$ cat config.mk
export PLATFORM = asap7
export DESIGN_NAME = fsm_rr_arb3
export DESIGN_NICKNAME = d
export VERILOG_FILES = /design/src/rtl/fsm_rr_arb3.sv
export SDC_FILE = /design/constraint.sdc
export NUM_CORES = 1
export LEC_CHECK = 0
export BUFFER_PORTS_ARGS = -buffer_cell BUFx2_ASAP7_75t_R
export CORE_MARGIN = 1
export CORE_UTILIZATION = 45
export CORNER = TC
export DETAILED_ROUTE_END_ITERATION = 8
export PLACE_DENSITY = 0.75
export REMOVE_ABC_BUFFERS = 1
export SLEW_MARGIN = 20
export SYNTH_ARGS = -nofsm -noshare
export SYNTH_HDL_FRONTEND = slang
export SYNTH_SLANG_ARGS = --single-unit
$ cat constraint.sdc
# times in ps, capacitances in fF
create_clock -name clk -period 210 [get_ports clk]
set_input_delay 42 -clock clk [delete_from_list [all_inputs] [get_ports clk]]
set_output_delay 42 -clock clk [all_outputs]
set_load 0.5 [all_outputs]
$ cat src/rtl/fsm_rr_arb3.sv
// fsm_rr_arb3 -- three-requester round-robin arbiter with a bounded hold time.
//
// The arbiter walks IDLE -> GRANT -> RELEASE. One requester owns the resource
// while in GRANT. The owner gives it up when its request drops, when done is
// raised, or when the hold counter reaches HOLD_MAX. RELEASE is a mandatory
// one-cycle dead gap between owners. After a release, the round-robin pointer
// moves to the requester just past the old owner, so the requester that was
// just served goes to the back of the queue.
//
// Handshake: there is no valid/ready pair. A requester raises req[i] and keeps
// it high for as long as it wants the resource. It owns the resource in every
// cycle where grant[i] is high. Lowering req[i] or raising done for one cycle
// releases the grant at the next rising edge. Requests from other requesters
// never disturb an active grant.
//
// Every output (grant, grant_id, busy, timeout) comes straight from a register,
// so none of them depends combinationally on req or done. state_o exposes the
// FSM state: 0 = IDLE, 1 = GRANT, 2 = RELEASE.

module fsm_rr_arb3 #(
  parameter int unsigned HOLD_MAX = 8
) (
  input  logic       clk,
  input  logic       reset,
  input  logic [2:0] req,
  input  logic       done,
  output logic [2:0] grant,
  output logic [1:0] grant_id,
  output logic       busy,
  output logic       timeout,
  output logic [1:0] state_o
);

  typedef enum logic [1:0] {
    S_IDLE    = 2'd0,
    S_GRANT   = 2'd1,
    S_RELEASE = 2'd2
  } state_t;

  localparam logic [7:0] HOLD_MAX_C = 8'(HOLD_MAX);

  state_t     state_q;
  logic [1:0] ptr_q;
  logic [1:0] owner_q;
  logic [7:0] cnt_q;
  logic [2:0] grant_q;
  logic [1:0] grant_id_q;
  logic       busy_q;
  logic       timeout_q;

  // Search candidates in priority order, and the winner of the search.
  logic [1:0] cand0;
  logic [1:0] cand1;
  logic [1:0] cand2;
  logic       pick_valid;
  logic [1:0] pick_idx;
  logic       owner_req;
  logic       hold_hit;
  logic       release_now;

  // Modulo-3 increment. The value 3 cannot occur here; it maps to 0 for safety.
  function automatic logic [1:0] inc3(input logic [1:0] x);
    return (x >= 2'd2) ? 2'd0 : x + 2'd1;
  endfunction

  // One-hot decode of a requester index. Index 3 gives zero.
  function automatic logic [2:0] to_onehot(input logic [1:0] i);
    logic [2:0] v;
    v = 3'b000;
    case (i)
      2'd0:    v = 3'b001;
      2'd1:    v = 3'b010;
      2'd2:    v = 3'b100;
      default: v = 3'b000;
    endcase
    return v;
  endfunction

  // Round-robin search: try ptr, then ptr+1, then ptr+2 (mod 3).
  always_comb begin
    cand0      = ptr_q;
    cand1      = inc3(ptr_q);
    cand2      = inc3(inc3(ptr_q));
    pick_valid = 1'b0;
    pick_idx   = 2'd0;
    // The candidates are tested lowest priority first, so the highest-priority
    // hit is written last and wins.
    if ((req & to_onehot(cand2)) != 3'b000) begin
      pick_valid = 1'b1;
      pick_idx   = cand2;
    end
    if ((req & to_onehot(cand1)) != 3'b000) begin
      pick_valid = 1'b1;
      pick_idx   = cand1;
    end
    if ((req & to_onehot(cand0)) != 3'b000) begin
      pick_valid = 1'b1;
      pick_idx   = cand0;
    end
  end

  // Release conditions for the current owner.
  always_comb begin
    owner_req   = (req & to_onehot(owner_q)) != 3'b000;
    hold_hit    = (cnt_q == HOLD_MAX_C);
    release_now = !owner_req || done || hold_hit;
  end

  // Arbiter FSM: state, pointer, hold counter and the registered outputs.
  always_ff @(posedge clk) begin
    if (reset) begin
      state_q    <= S_IDLE;
      ptr_q      <= 2'd0;
      owner_q    <= 2'd0;
      cnt_q      <= 8'd0;
      grant_q    <= 3'b000;
      grant_id_q <= 2'd0;
      busy_q     <= 1'b0;
      timeout_q  <= 1'b0;
    end else begin
      timeout_q <= 1'b0;
      case (state_q)
        S_IDLE, S_RELEASE: begin
          if (pick_valid) begin
            state_q    <= S_GRANT;
            owner_q    <= pick_idx;
            cnt_q      <= 8'd1;
            grant_q    <= to_onehot(pick_idx);
            grant_id_q <= pick_idx;
            busy_q     <= 1'b1;
          end else begin
            state_q    <= S_IDLE;
            cnt_q      <= 8'd0;
            grant_q    <= 3'b000;
            grant_id_q <= 2'd0;
            busy_q     <= 1'b0;
          end
        end
        S_GRANT: begin
          if (release_now) begin
            state_q    <= S_RELEASE;
            ptr_q      <= inc3(owner_q);
            cnt_q      <= 8'd0;
            grant_q    <= 3'b000;
            grant_id_q <= 2'd0;
            busy_q     <= 1'b0;
            // Flag only a pure hold-limit release. A release that done or a
            // dropped request also caused at the same edge is not a timeout.
            timeout_q  <= hold_hit && owner_req && !done;
          end else if (cnt_q != HOLD_MAX_C) begin
            cnt_q <= cnt_q + 8'd1;
          end
        end
        default: begin
          state_q    <= S_IDLE;
          cnt_q      <= 8'd0;
          grant_q    <= 3'b000;
          grant_id_q <= 2'd0;
          busy_q     <= 1'b0;
        end
      endcase
    end
  end

  assign grant    = grant_q;
  assign grant_id = grant_id_q;
  assign busy     = busy_q;
  assign timeout  = timeout_q;
  assign state_o  = state_q;

endmodule
==> results of run 1 <==
worst min-delay path by stage:
| stage | startpoint | endpoint | slack, ps | cells past startpoint |
|---|---|---|---|---|
| final | reset | owner_q[0] | 24 | 3 |
| after global routing | reset | owner_q[1] | 23 | 3 |
| after CTS | reset | owner_q[0] | 24 | 3 |
| after detailed placement | grant[2] | grant[2] | 53 | 1 |
| after global placement | grant[2] | grant[2] | 52 | 1 |
| after floorplan | reset | owner_q[0] | 38 | 1 |
layer usage:
metal	part of all wire (%)	global-route usage, %
M4	7.6	1.94
M5	3.8	1.98
M6	0	0
M3	52	13.2
M7	0	0
M2	37	11.5
cell usage in the layout, fill, tap and decap left out, types with 4 or more instances in the layout:
| cell | n |
|---|---|
| BUFx2 | 17 |
| AOI21x1 | 4 |
| DFFHQNx1 | 18 |
| OR3x1 | 5 |
| INVx1 | 11 |
| BUFx3 | 29 |
| AND2x2 | 6 |
| NAND2x1 | 7 |
critical path, cell delays in order, from the launching register on:
cell and delay, ps:
DFFHQNx1 71, OR4x1 46, BUFx3 24, OR3x1 33, NAND2x1 13, AND3x1 24
repair_timing:
item	CTS	global route
resized for setup	3	0
pin swaps	14	9
cloned	1	0
setup buffers	4	2
endpoints found under the setup margin	15	17
registers in the layout, indices dropped and copies added, names as in the netlist:
signal,flops
busy,1
cnt_q,8
timeout,1
state_o,1
grant,3
cand0,2
owner_q,2
logic make-up (layout without fill, tap and decap cells):
| logic type | after synthesis | after routing | synth area share (%) |
|---|---|---|---|
| xor+xnor | 3 | 3 | 3.46 |
| buf+inv | 20 | 60 | 9.76 |
| simple gates | 38 | 39 | 28.3 |
| compound gates | 21 | 21 | 20.7 |
| flops | 18 | 18 | 37.8 |
cell type report:
class | instances | share of cell area, %
timing repair buffer | 43 | 19.2
tap | 40 | 6.30
sequential | 18 | 28.3
clock buffer | 4 | 1.81
multi-input combinational | 63 | 40.9
inverter | 13 | 3.39
metrics by stage:
step | instance area [µm²] | util, % | hold slack [ps]
detailed placement | 17.4 | 58.6 | 52.6
CTS | 18.4 | 62.0 | 23.5
global placement | 17.4 | 58.6 | 52.2
global route | 18.5 | 62.3 | 22.9
floorplan | 13.2 | - | 37.7
finish | 18.5 | 62.3 | 23.7
power by group:
group / leakage (nW) / internal, mW / switching, mW
clock network: 0.341 / 0.0234 / 0.0322
logic: 13.3 / 0.0291 / 0.0254
registers: 4.00 / 0.108 / 0.00490
==> run metrics, run 1 <==
Worst Setup EP cnt_q[6]; share of post-route cells with drive strength above 1 50.4%; clk sinks 18; grt ovf 0; register area share after synthesis 37.8%; core area 29.7 µm²; clk_skew 3.57 ps; CTS tree done; Netlist cell types 31; setup_tns -59.9 ps; Clock transition at path regs 32 ps; GPL Wtd Cong 0.499; Final Hold Fails 0; fin crit share 105%; Total GRT Usage 5.93%; first-pass GRT wire length 442 µm; Reg area 5.25 µm²; reg-to-reg endpoint cnt_q[6]; Initial Utilization 46.7%; M3 wire len 136 µm; ANT nets after route 0; Mapped Cells 100; DR WL/cell 1.46 µm; CP Class reg2reg; CTS Buf Count 3; Fmax achieved 4550 MHz; asr flop ratio synth 0%; R2R Path Start cnt_q[0]; drt drc 0; largest net degree at the start of global routing 11; Max IR drop VDD 6.25 mV; H-tree levels 1; area of the multi-input gates 7.58 µm²; num rows 20; RSZ-0062 raised after global routing true; # IOs 15; Max Cap Viol 0; fin cells 181; placed wire-length estimate 198 µm; fillers 158; initial DRC count 3; port bufs 14; WL M2 97 µm; fin nets 148; Setup-failing EPs final 12; failing checks setup timing; Most used DFF post-synth DFFHQNx1; FF+latch count, synth 18; reg-to-reg slack, setup -10 ps; M4 routed WL 20 µm; outcome finished, violations left; HP Class in2reg; pre-CTS WS -16.3 ps; cell taking the most area after synthesis DFFHQNx1; top cells by area, synth DFFHQNx1 38%, AND3x4 4.4%, NAND2x1 4.4%, AND2x2 3.8%, AOI211x1 3.8%; Die ar. 57.1 µm²; startpoint types flop; Max Slew Vio Count 0; reg2reg path depth 5; drt first pass iters 2; CP Launch Point cnt_q[0]; synthesized area per cell 0.139 µm²; Critical Path AT 257 ps; CTS Hold Bufs 0; Yosys top cell area share 37.8%; dpl cells 171; Critical Path RT 247 ps; Tot Pwr 0.224 mW; fin crit period 220 ps; area delta synth->final 33.3%; via count 1057; LEAKAGE 17.6 nW; antenna diode count 0; worst-case clock buffer depth 2; worst rel slew slack 86.2%; worst-skew pair later-pin latency 45 ps; Die H 7.56 µm; most numerous cell in the Yosys netlist DFFHQNx1; CP max FO 5; synth warn 1; die width 7.56 µm; vias per cell 5.84; Detailed Route WL 264 µm; PwrDens 12100 mW/mm²; Root Buffer BUFx2; Worst-Margin Slew 44.2 ps; top cells by count, synth 18 x DFFHQNx1, 12 x INVx1, 7 x NAND2x1; Final WS setup -9.65 ps; mapped cell area 13.9 µm²; vias in the first global route 1046; CP Capture Type flop
Power figures use the tool's default switching activity.
==> run 2: changes to the inputs <==
--- a/config.mk
+++ b/config.mk
@@ -12,6 +12,7 @@
 export DETAILED_ROUTE_END_ITERATION = 8
 export PLACE_DENSITY = 0.75
 export REMOVE_ABC_BUFFERS = 1
+export SETUP_SLACK_MARGIN = 40.0
 export SLEW_MARGIN = 20
 export SYNTH_ARGS = -nofsm -noshare
 export SYNTH_HDL_FRONTEND = slang
==> run metrics, run 2 (synthesis results as in run 1) <==
Die ar. 57.1 µm² (unchanged); RSZ-0062 raised after global routing true; first-pass GRT wire length 453 µm (+2.5%); startpoint types flop; Critical Path AT 257 ps (about the same); Largest Register cnt_q; worst-skew pair later-pin latency 46 ps (about the same); num rows 20 (unchanged); fillers 142 (-10%); H-tree levels 1 (unchanged); fin nets 156 (+5.4%); antenna diode count 0 (unchanged); clk sinks 18 (unchanged); vias in the first global route 1088 (+4.0%); drt first pass iters 2 (unchanged); initial DRC count 6 (+3); fin crit period 220 ps (-0.0580 ps); Worst-Margin Slew 44.7 ps (+0.518 ps); R2R Path Start cnt_q[0]; drt drc 0 (unchanged); PwrDens 11900 mW/mm² (-1.5%); Clock transition at path regs 33 ps (about the same); most used cell, CP OR4x1; die width 7.56 µm (unchanged); final hold slack 23.7 ps (-0.0222 ps); CTS tree done; worst rel slew slack 86.0% (-0.16 points); Critical Path RT 247 ps (about the same); Max Slew Vio Count 0 (unchanged); clk_skew 4.13 ps (+0.562 ps); failing checks setup timing; CP max FO 5 (unchanged); CP Launch Point cnt_q[0]; Final WS setup -9.59 ps (+0.0580 ps); core area 29.7 µm² (unchanged); # IOs 15 (unchanged); CTS Hold Bufs 0 (unchanged); slowest library cell on the worst path DFFHQNx1; most frequent cells in the layout 42 x BUFx3, 18 x DFFHQNx1, 11 x INVx1; pre-CTS WS -16.3 ps (unchanged); placed wire-length estimate 198 µm (unchanged); CP Capture Type flop; most common cell after layout, fill and taps aside BUFx3; Detailed Route WL 271 µm (+2.7%); Die H 7.56 µm (unchanged); Total GRT Usage 6.11% (+0.18 points); Max Cap Viol 0 (unchanged); CTS Buf Count 3 (unchanged); port bufs 14 (unchanged); outcome finished, violations left; Worst Min Path Start reset; HP Class in2reg; Critical Path, Cell by Cell OR4x1, OR4x1, XOR2x2, AND2x4; Fmax achieved 4550 MHz (about the same); Initial Utilization 46.7% (unchanged); max reg flops 8 (unchanged); Max IR drop VDD 6.34 mV (+1.4%); worst-case clock buffer depth 2 (unchanged); ANT nets after route 0 (unchanged); DR WL/cell 1.43 µm (-1.7%); fin crit share 105% (about the same); Root Buffer BUFx2; GPL Wtd Cong 0.499 (unchanged); Setup-failing EPs final 11 (-1); CP Class reg2reg; grt ovf 0 (unchanged); largest net degree at the start of global routing 11 (unchanged); Final Hold Fails 0 (unchanged); slowest stage delay, CP 70 ps (about the same); via count 1077 (+1.9%); vias per cell 5.70 (-2.4%); share of post-route cells with drive strength above 1 53.0% (+2.7 points); area delta synth->final 40.7%; LEAKAGE 19.7 nW (+12%)
## run 2: changes by cell type in the layout (fill, tap and decap cells not counted), sizes merged
cell  delta
BUF      +8
## run 2: repair_timing
action / CTS / global route
gates cloned: 1 / 0
endpoints found under the setup margin: 26 / 27
setup buffers: 8 / 5
resized for setup: 16 / 1
pin swaps: 19 / 7
## run 2: final cells by class
class,instances,area [µm²],area share (%)
multi-input combinational,63,7.58,38.8
sequential,18,5.25,26.8
timing repair buffer,51,4.59,23.5
tap,40,1.17,5.97
inverter,13,0.627,3.21
clock buffer,4,0.335,1.72
## run 2: final timing paths
| path | slack, ps | endpoint | depth (start not counted) |
|---|---|---|---|
| worst max-delay path | -10 | cnt_q[7] | 4 |
| worst min-delay path | 24 | owner_q[0] | 3 |
| worst max register to register | -10 | cnt_q[7] | 4 |
| worst min register to register | 64 | grant[0] | 2 |
## run 2: per-stage QoR
stage	utilization (%)	area, µm²	cells	power [mW]	setup TNS [ps]
2_1_floorplan	-	13.2	93	0.148	-146
3_3_place_gp	58.6	17.4	171	0.168	-97.5
3_5_place_dp	58.6	17.4	171	0.169	-133
4_1_cts	64.2	19.1	184	0.230	-51.3
5_1_grt	65.7	19.6	189	0.240	-145
6_report	65.7	19.6	189	0.233	-63.6
## run 2: power breakdown
group	internal, mW	switching, mW
Clock	0.0234	0.0321
Combinational	0.0364	0.0274
Sequential	0.108	0.00474
Total	0.168	0.0642
## run 2: worst max-delay path: cells and delay by family, from the launching register on
kind | cells | cell delay (ps)
xor+xnor | 1 | 37
simple gates | 3 | 105
flops | 1 | 70
## run 2: routing by layer
layer	part of all wire [%]	global-route usage, %	vias up	routed length (µm)
M7	0	0	-	0
M1	-	-	445	-
M3	52	14.1	57	140
M4	7.7	1.94	12	21
M5	4.1	1.98	0	11
M6	0	0	0	0
M2	36	11.4	563	98
